==> config.mk <==
export PLATFORM = ihp-sg13g2
export DESIGN_NAME = unsigned_sqrt_core
export DESIGN_NICKNAME = d
export VERILOG_FILES = /design/src/rtl/unsigned_sqrt_core.sv
export SDC_FILE = /design/constraint.sdc
export NUM_CORES = 1
export LEC_CHECK = 0
export BUFFER_PORTS_ARGS = -buffer_cell sg13g2_buf_4
export CAP_MARGIN = 20
export CORE_UTILIZATION = 55
export DETAILED_ROUTE_END_ITERATION = 12
export PLACE_DENSITY_LB_ADDON = 0.15
export SETUP_SLACK_MARGIN = 0.15
export SYNTH_ARGS = -nofsm -noshare
export SYNTH_HDL_FRONTEND = slang
export SYNTH_SLANG_ARGS = --single-unit
==> constraint.sdc <==
create_clock -name clk -period 4.31 [get_ports clk]
set_input_delay 0.6465 -clock clk [delete_from_list [all_inputs] [get_ports clk]]
set_output_delay 0.6465 -clock clk [all_outputs]
set_load 0.05 [all_outputs]
==> src/rtl/unsigned_sqrt_core.sv <==
// Iterative restoring square root: one result bit per cycle, two radicand bits consumed per cycle.
// Returns floor(sqrt(radicand)) and radicand - result^2 with a fixed latency and a one-cycle done pulse.
module unsigned_sqrt_core #(
  parameter int DATA_WIDTH = 32
) (
  input  logic                  clk,
  input  logic                  rst,
  input  logic                  start,
  input  logic [DATA_WIDTH-1:0] radicand,
  input  logic                  flush,
  output logic [DATA_WIDTH-1:0] result,
  output logic [DATA_WIDTH-1:0] remainder,
  output logic                  done,
  output logic                  busy
);

  localparam int HALF = DATA_WIDTH / 2;
  localparam int CW   = (HALF > 1) ? $clog2(HALF) : 1;
  localparam int RW   = HALF + 2;

  typedef enum logic [0:0] {S_IDLE = 1'b0, S_BUSY = 1'b1} state_t;

  state_t                state_q, state_d;
  logic [CW-1:0]         cnt_q, cnt_d;
  logic [DATA_WIDTH-1:0] rad_q, rad_d;
  logic [HALF-1:0]       q_q, q_d;
  logic [RW-1:0]         r_q, r_d;
  logic [DATA_WIDTH-1:0] result_q, result_d;
  logic [DATA_WIDTH-1:0] remainder_q, remainder_d;
  logic                  done_q, done_d;
  logic                  busy_q;
  logic [RW+1:0]         r_sh;
  logic [RW+1:0]         trial;

  // Next-state, datapath iteration and completion capture
  always_comb begin
    state_d     = state_q;
    cnt_d       = cnt_q;
    rad_d       = rad_q;
    q_d         = q_q;
    r_d         = r_q;
    result_d    = result_q;
    remainder_d = remainder_q;
    done_d      = 1'b0;
    // Widened by two bits so the compare below is exact regardless of r's top bits
    r_sh        = {r_q, rad_q[DATA_WIDTH-1 -: 2]};
    trial       = {2'b00, q_q, 2'b01};

    case (state_q)
      S_IDLE: begin
        if (start && !flush) begin
          state_d = S_BUSY;
          rad_d   = radicand;
          q_d     = '0;
          r_d     = '0;
          cnt_d   = CW'(HALF - 1);
        end else begin
          state_d = S_IDLE;
        end
      end
      S_BUSY: begin
        rad_d = {rad_q[DATA_WIDTH-3:0], 2'b00};
        if (r_sh >= trial) begin
          r_d = RW'(r_sh - trial);
          q_d = {q_q[HALF-2:0], 1'b1};
        end else begin
          r_d = RW'(r_sh);
          q_d = {q_q[HALF-2:0], 1'b0};
        end
        if (cnt_q == '0) begin
          state_d     = S_IDLE;
          result_d    = {{(DATA_WIDTH-HALF){1'b0}}, q_d};
          remainder_d = {{(DATA_WIDTH-HALF-1){1'b0}}, r_d[HALF:0]};
          done_d      = 1'b1;
        end else begin
          cnt_d = cnt_q - CW'(1);
        end
      end
      default: begin
        state_d = S_IDLE;
      end
    endcase

    // Abort wins over everything, including a completion on the same edge
    if (flush) begin
      state_d     = S_IDLE;
      done_d      = 1'b0;
      result_d    = result_q;
      remainder_d = remainder_q;
    end else begin
      done_d = done_d;
    end
  end

  // State and datapath registers with synchronous active-low reset
  always_ff @(posedge clk) begin
    if (!rst) begin
      state_q     <= S_IDLE;
      cnt_q       <= '0;
      rad_q       <= '0;
      q_q         <= '0;
      r_q         <= '0;
      result_q    <= '0;
      remainder_q <= '0;
      done_q      <= 1'b0;
      busy_q      <= 1'b0;
    end else begin
      state_q     <= state_d;
      cnt_q       <= cnt_d;
      rad_q       <= rad_d;
      q_q         <= q_d;
      r_q         <= r_d;
      result_q    <= result_d;
      remainder_q <= remainder_d;
      done_q      <= done_d;
      busy_q      <= (state_d == S_BUSY);
    end
  end

  assign result    = result_q;
  assign remainder = remainder_q;
  assign done      = done_q;
  assign busy      = busy_q;

endmodule

==> results.cfg, run 1 <==
[sta]
clock_skew_ps = 10.75
slew_headroom_pct = 85.54
finalCritPeriodShare_pct = 56.85
min_period_ps = 2450
rsz0062_at_grt = no
finalMaxSlewViolations = 0
tns_ps = 0
worstMarginPinSlew_ps = 362.5
final-hold-violation-count = 0
max_freq_ghz = 0.4081
drv_fanout = 1
setup_violations = 0

[routing]
first_pass_iters = 5
drt_iter0_drc = 253
drc = 0
vias = 5151
ant_nets = 0
wl_um = 19920
viasPerCell = 5.509
wl_per_cell_um = 21.30

[grt]
grt_pass1_wl_um = 32540
grt_use_metal2_pct = 25.96
busiest_layer = Metal2
grt_usage_pct = 9.015
grt_use_metal3_pct = 11.76
antenna_found_initial = 0
grt_pass1_vias = 5162
grt_max_degree = 17
gr-total-overflow = 0
use_metal4_pct = 0.02940

[place]
place_congestion = 0.5469
placed_cell_area_um2 = 12370
place_inst = 911
numPortBuffers = 70
dp_hpwl_um = 15920

[worst_hold_path]
min_to = remainder[16]
hold_path_class = reg -> reg
min_delay_path_depth = 2
min_from = remainder[16]

[synth]
synth_cell_types = 32
yosys.area.top_type = dfrbpq_1
syn_area_um2 = 10840
syn_avg_cell_area_um2 = 14.55
synth_top_area_share_pct = 47.44
yosysWarnings = 1
seq_area_frac_synth_pct = 47.44
synth.area.top_cells = dfrbpq_1, nand2_1, a21oi_1, nor2_1, buf_1
synth_cells = 745
ys_seq_elements = 105

[clock_tree]
cts_setup_buffers = 0
clockBufferDepth = 2
insertion_delay_ps = 300
htree_levels = 4
cts_sinks = 105
cts_resized = 0
cts_buffers = 17
cts_tree = built
root_buffer = buf_8
postCtsHoldBufs = 0
clkTransAtPathRegs_ps = 30

[floorplanning]
fp.dieH_um = 175.4
fp.dieW_um = 175.4
dieArea_um2 = 30770
design.portCount = 102
tap_cells = 0
core_area_um2 = 19010
num_rows = 36
start_util_pct = 57.04

[final_layout]
fin_cells = 935
final_area_um2 = 13160
num_antenna_cells = 0
layout-drive-gt1-share_pct = 10.05
num-nets-final = 966
final_core_util_pct = 69.23
syn_to_final_growth_pct = 21.37

[setup_path]
rr_worst_depth = 13
r2r_end = remainder[2]
cp.required_ps = 4480
cp-end-kind = flip-flop
slowest_stage = nand3b_1
path_class = reg -> reg
path_max_fanout = 8
timing.rr.start = r_q[10]
worstPathArrival_ps = 2620
crit_chain = xor2_1, nor4_1, nand4_1, a21oi_2, nor4_1, nor4_2, a22oi_1, nand3b_1, buf_1, buf_1, nor2_1, xnor2_1, a21oi_1
slowest_delay_ps = 270
r2r_slack_ps = 1860
startpoint_type = flip-flop

[outcome]
status = complete, but fails checks
failed_checks = fanout limit

[power]
ir_worst_vdd_v = 0.002781
p_leak_nw = 435.7
powerDensity_nw_per_um2 = 193.0

[job]
maxCapViolCount = 0
worst max path at each step:
| stage | startpoint | end | slack, ps | depth (start not counted) |
|---|---|---|---|---|
| 5_1_grt | r_q[10] | remainder[2] | 1630 | 13 |
| 3_3_place_gp | r_q[10] | remainder[1] | 2030 | 13 |
| 3_5_place_dp | rad_q[30] | remainder[1] | 1890 | 13 |
| 4_1_cts | r_q[10] | remainder[2] | 1880 | 13 |
| 6_report | r_q[10] | remainder[2] | 1860 | 13 |
| 2_1_floorplan | rad_q[30] | remainder[9] | 2460 | 13 |
cell type report:
type	instances	area, um^2
clock inverters	7	38.10
multi-input cells	526	4719
clock buffers	17	749.3
inverters	17	92.53
tie cells	136	987.0
repair buffers	127	1430
flip-flops and latches	105	5144
fillers	953	5848
worst max-delay path: cells and delay by family, from the launching register on:
family                    cells  cell delay [ps]
and+or+nand+nor               6             1070
buffers and inverters         2              430
AOI/OAI and AO/OA             3              320
xor gates and xnor gates      2              260
DFF                           1              240
where the power goes:
group | switching [mW] | internal, mW
Sequential | 0.0148 | 1.35
Combinational | 0.211 | 0.121
Clock | 0.278 | 0.560
cells by family after synthesis:
group / Yosys count / synth area share [%]
AO/OA/AOI/OAI: 186 / 16.33
XOR/XNOR: 32 / 4.284
buffers and inverters: 112 / 8.903
flip-flops: 105 / 47.44
multiplexers: 1 / 0.1673
other: 2 / 0.1339
AND/OR/NAND/NOR: 307 / 22.74
metrics by stage:
step | setup slack, ps | total power [mW] | hold slack (ps)
after global routing | 1627 | 2.631 | 324.8
after floorplan | 2459 | 1.655 | 274.9
after detailed placement | 1893 | 1.707 | 297.1
final | 1860 | 2.539 | 300.8
after global placement | 2030 | 1.698 | 290.8
after CTS | 1878 | 2.554 | 305.4
synth_stat cells, drive strengths merged:
master / instances
nand2: 133
dfrbpq: 105
a21oi: 104
buf: 94
nor2: 88
o21ai: 55
nor2b: 26
xnor2: 23
a22oi: 20
nand2b: 20
inv: 17
nor3: 12
nor4: 11
xor2: 9
a221oi: 6
nand4: 4
and2: 3
and3: 3
nand3: 3
nand3b: 3
a21o: 1
dlygate4sd2: 1
mux2: 1
or2: 1
tiehi: 1
tielo: 1
flip-flops by register name (all words and copies together) (netlist names):
signal / flops
rad_q: 32
r_q: 18
remainder: 17
q_q: 16
result: 16
cnt_q: 4
busy: 1
done: 1
metal layers:
metal,up-vias,routed length (um)
Metal1,2767,-
Metal2,2258,11890
Metal3,126,7436
Metal4,0,588
Metal5,-,0
placed cells by master, fill, tap and decap left out, drive strengths merged, types with 4 or more instances in the layout:
cell type	instances
buf	144
nand2b	20
tielo	31
nor2b	26
nor2	88
tiehi	105
nand4	4
nand2	133
xnor2	23
a21oi	104
dfrbpq	105
o21ai	55
xor2	9
a221oi	6
a22oi	20
nor4	11
nor3	12
inv	24
Note: power is estimated with default switching activity, not from simulation.
==> run 2: changes to the inputs <==
CORE_UTILIZATION = 52   (was 55)
clock period = 2.2 ns   (was 4.31 ns; I/O delays follow)
==> run 2 against run 1 <==
The run still ends with fanout limit unresolved. Clock power up 95%. Clock skew down 1.4 ps. Final cell count up 3.5%. Sequential share of layout area down 1.3 points. Critical path type unchanged. Largest power group unchanged. Highest routed layer unchanged.
==> results.cfg, run 2 (synthesis results as in run 1) <==
[setup_path]
path_max_fanout = 8
cp.required_ps = 2370
rr_worst_depth = 14
timing.rr.start = rad_q[30]
path_class = reg -> reg
startpoint_type = flip-flop
worstPathArrival_ps = 2200
cp-end-kind = flip-flop
r2r_slack_ps = 170
r2r_end = r_q[0]

[worst_hold_path]
min_from = flush
min_to = busy
hold_path_class = in -> reg
min_delay_path_depth = 2

[final_layout]
largest_reg_flops = 32
final_common_cell = nand2_1
layout-drive-gt1-share_pct = 13.33
fin_cells = 968
syn_to_final_growth_pct = 25.62
final_core_util_pct = 67.63
num_antenna_cells = 0
num-nets-final = 999
most-common-layout-cells = nand2_1, tiehi, a21oi_1, dfrbpq_1, buf_1
largest-register = rad_q

[sta]
clock_skew_ps = 9.395
slew_headroom_pct = 86.69
max_freq_ghz = 0.4934
finalCritPeriodShare_pct = 92.13
finalMaxSlewViolations = 0
setup_violations = 0
rsz0062_at_grt = yes
final-hold-violation-count = 0
tns_ps = 0
drv_fanout = 1
min_period_ps = 2027
worstMarginPinSlew_ps = 333.9

[job]
maxCapViolCount = 0

[routing]
wl_um = 21160
wl_per_cell_um = 21.86
vias = 5240
first_pass_iters = 4
viasPerCell = 5.413
drc = 0
ant_nets = 0
drt_iter0_drc = 251

[power]
p_total_mw = 5.133
powerDensity_nw_per_um2 = 376.9
p_leak_nw = 481.8
ir_worst_vdd_v = 0.006297

[floorplanning]
fp.dieW_um = 179.4
dieArea_um2 = 32180
tap_cells = 0
design.portCount = 102
start_util_pct = 53.84
num_rows = 37
core_area_um2 = 20140
fp.dieH_um = 179.4

[grt]
gr-total-overflow = 0
grt_max_degree = 17
grt_pass1_wl_um = 33540
antenna_found_initial = 0
grt_usage_pct = 9.004
grt_pass1_vias = 5306

[place]
place_congestion = 0.5178
place_inst = 933
numPortBuffers = 70
dp_hpwl_um = 16790

[clock_tree]
clkTransAtPathRegs_ps = 30
insertion_delay_ps = 300
postCtsHoldBufs = 0
root_buffer = buf_8
cts_sinks = 105
htree_levels = 4
cts_tree = built
clockBufferDepth = 2
cts_buffers = 17

[outcome]
status = complete, but fails checks
failed_checks = fanout limit
## run 2: cell type report
class	count	area [um^2]
inverters	17	105.2
repair buffers	160	1735
multi-input cells	526	4855
fillers	1014	6519
clock inverters	7	38.10
clock buffers	17	749.3
tie cells	136	987.0
flip-flops and latches	105	5151
## run 2: where the power goes
part	internal, mW	switching (mW)	total, mW
clock	1.10	0.544	1.64
sequential	2.65	0.0260	2.68
combinational	0.330	0.481	0.812
## run 2: critical path: stages (launching register included)
cell,delay (ps)
dfrbpq_2,200
o21ai_1,90
a221oi_1,230
o21ai_1,180
a21oi_2,170
nor3_2,60
nor4_2,160
a22oi_1,100
nand3b_1,130
buf_2,120
buf_8,100
buf_16,80
xnor2_1,100
a22oi_1,100
nor2_1,70
## run 2: how the worst max path moves through the flow
stage | startpoint | endpoint | slack [ps] | depth (start not counted)
3_5_place_dp | q_q[4] | r_q[4] | 70 | 13
5_1_grt | rad_q[30] | r_q[4] | -10 | 13
2_1_floorplan | rad_q[30] | remainder[9] | 350 | 13
4_1_cts | rad_q[31] | remainder[15] | 160 | 12
6_report | rad_q[30] | r_q[0] | 170 | 14
3_3_place_gp | r_q[10] | remainder[5] | 150 | 13
## run 2: timing repair
action,4_1_cts,5_1_grt
pin swaps,5,38
resized for setup,12,24
cloned,0,0
setup endpoints to repair,24,35
hold endpoints to repair,0,0
setup buffers,1,10
## run 2: metal layers
metal	up-vias	global-route usage, %	routed length (um)	share of wire, %
Metal1	2825	-	-	-
Metal2	2308	24.87	12410	59
Metal3	107	12.30	7996	38
Metal4	0	0.2384	754	3.6
Metal5	-	0	0	0
## run 2: metrics by stage
step | hold slack, ps | setup WS (ps) | cell area (um^2)
CTS | 182.0 | 159.5 | 13400
global route | 170.7 | -12.87 | 13620
floorplan | 274.9 | 349.3 | 11820
global placement | 289.7 | 148.6 | 12540
finish | 194.8 | 173.1 | 13620
detailed placement | 296.5 | 73.79 | 12540
==> run 3: changes to the inputs <==
CORE_ASPECT_RATIO = 1.75   (was default)
==> run 3 against run 2 <==
The run still ends with fanout limit unresolved. Power up 0.11%. Worst setup slack lost 110 ps. Non-clock buffer count is 13 higher. Die area is 1.2% higher. Via count grew 3.7%. Critical endpoint is now remainder[15].
==> results.cfg, run 3 (synthesis results as in run 1) <==
[routing]
drc = 0
drt_iter0_drc = 279
ant_nets = 0
viasPerCell = 5.541
vias = 5436
first_pass_iters = 4
wl_um = 21430
wl_per_cell_um = 21.84

[setup_path]
slowest_delay_ps = 210
path_class = reg -> reg
cp.required_ps = 2380
path_max_fanout = 6
critPathTopFamily = simple AND/OR/NAND/NOR gates
cp-end-kind = flip-flop
crit_top_cell = nor4_2
startpoint_type = flip-flop
crit_chain = xor2_1, nor4_2, nand4_1, a21oi_2, nor4_2, nor4_2, a22oi_1, nand3b_1, buf_1, buf_2, buf_8, nor3_2, xnor2_1, a21oi_1
worstPathArrival_ps = 2310
slowest_stage = nor4_2
critPathBufInv = 3

[floorplanning]
num_rows = 50
core_area_um2 = 20500
fp.dieW_um = 144.2
tap_cells = 0
dieArea_um2 = 32580
fp.dieH_um = 226.0
design.portCount = 102
start_util_pct = 52.88

[clock_tree]
insertion_delay_ps = 300
postCtsHoldBufs = 0
cts_sinks = 105
cts_buffers = 17
clockBufferDepth = 2
cts_tree = built
root_buffer = buf_8
clkTransAtPathRegs_ps = 30
htree_levels = 4

[place]
place_inst = 929
place_congestion = 0.5414
pre_cts_ws_ps = -10.15
dp_hpwl_um = 16600
numPortBuffers = 70
placed_cell_area_um2 = 12520

[final_layout]
layout-drive-gt1-share_pct = 13.86
largest_reg_flops = 32
num-nets-final = 1012
final_area_um2 = 13700
fin_cells = 981
largest-register = rad_q
final_common_cell = nand2_1
most-common-layout-cells = nand2_1, tiehi, a21oi_1, dfrbpq_1, buf_1
fillers = 1057
final_core_util_pct = 66.84
num_antenna_cells = 0
syn_to_final_growth_pct = 26.39

[power]
p_total_mw = 5.139
p_leak_nw = 498.5
ir_worst_vdd_v = 0.004132
powerDensity_nw_per_um2 = 375.0

[sta]
rsz0062_at_grt = yes
setup_ws_ps = 66.59
max_freq_ghz = 0.4687
clock_skew_ps = 9.465
tns_ps = 0
drv_fanout = 1
finalMaxSlewViolations = 0
final-hold-violation-count = 0
hold_slack_ps = 189.1
finalCritPeriodShare_pct = 96.97
setup_violations = 0
min_period_ps = 2133
slew_headroom_pct = 82.45
worstMarginPinSlew_ps = 439.9

[grt]
gr-total-overflow = 0
grt_pass1_wl_um = 33660
grt_pass1_vias = 5218
grt_usage_pct = 9.034
antenna_found_initial = 0
grt_max_degree = 17

[job]
maxCapViolCount = 0

[outcome]
failed_checks = fanout limit
status = complete, but fails checks

[worst_hold_path]
hold_path_class = in -> reg
-- run 3: cell types whose count changed in the layout (fill, tap and decap cells not counted), moves of 2 or more --
cell / before / now
buf_1: 82 / 92
dfrbpq_1: 101 / 98
dfrbpq_2: 4 / 7
buf_2: 6 / 8
nor2_1: 74 / 76
nor2_2: 14 / 12
-- run 3: repair_timing --
action | in CTS | in global routing
pin swaps | 15 | 41
setup buffers | 11 | 17
endpoints found under the setup margin | 34 | 35
gates resized for setup | 15 | 23
-- run 3: where the power goes --
| group | total [mW] | switching, mW | internal [mW] |
|---|---|---|---|
| sequential | 2.68 | 0.0267 | 2.65 |
| combinational | 0.806 | 0.472 | 0.334 |
| clock | 1.65 | 0.554 | 1.10 |
| total | 5.14 | 1.05 | 4.09 |
-- run 3: path summary, 6_finish.rpt --
path | startpoint | endpoint | slack, ps | cells past startpoint
hold / removal | flush | busy | 190 | 2
setup reg to reg | r_q[6] | remainder[15] | 70 | 14
setup / recovery | r_q[6] | remainder[15] | 70 | 14
hold reg to reg | remainder[16] | remainder[16] | 300 | 2
-- run 3: cell type report --
type | instances | area [um^2] | share of cell area (%)
Clock buffer | 17 | 749.3 | 5.468
Clock inverter | 7 | 38.10 | 0.2780
Inverter | 17 | 94.35 | 0.6885
Multi-Input combinational cell | 526 | 4861 | 35.47
Sequential cell | 105 | 5157 | 37.63
Tie cell | 136 | 987.0 | 7.202
Timing Repair Buffer | 173 | 1818 | 13.27
-- run 3: layer usage --
metal | up-vias | global-route usage, % | wire length (um) | part of all wire (%)
Metal5 | - | 0 | 4 | 0.019
Metal4 | 4 | 0.7777 | 1205 | 5.6
Metal3 | 204 | 12.07 | 8118 | 38
Metal2 | 2374 | 25.10 | 12100 | 56
Metal1 | 2854 | - | - | -
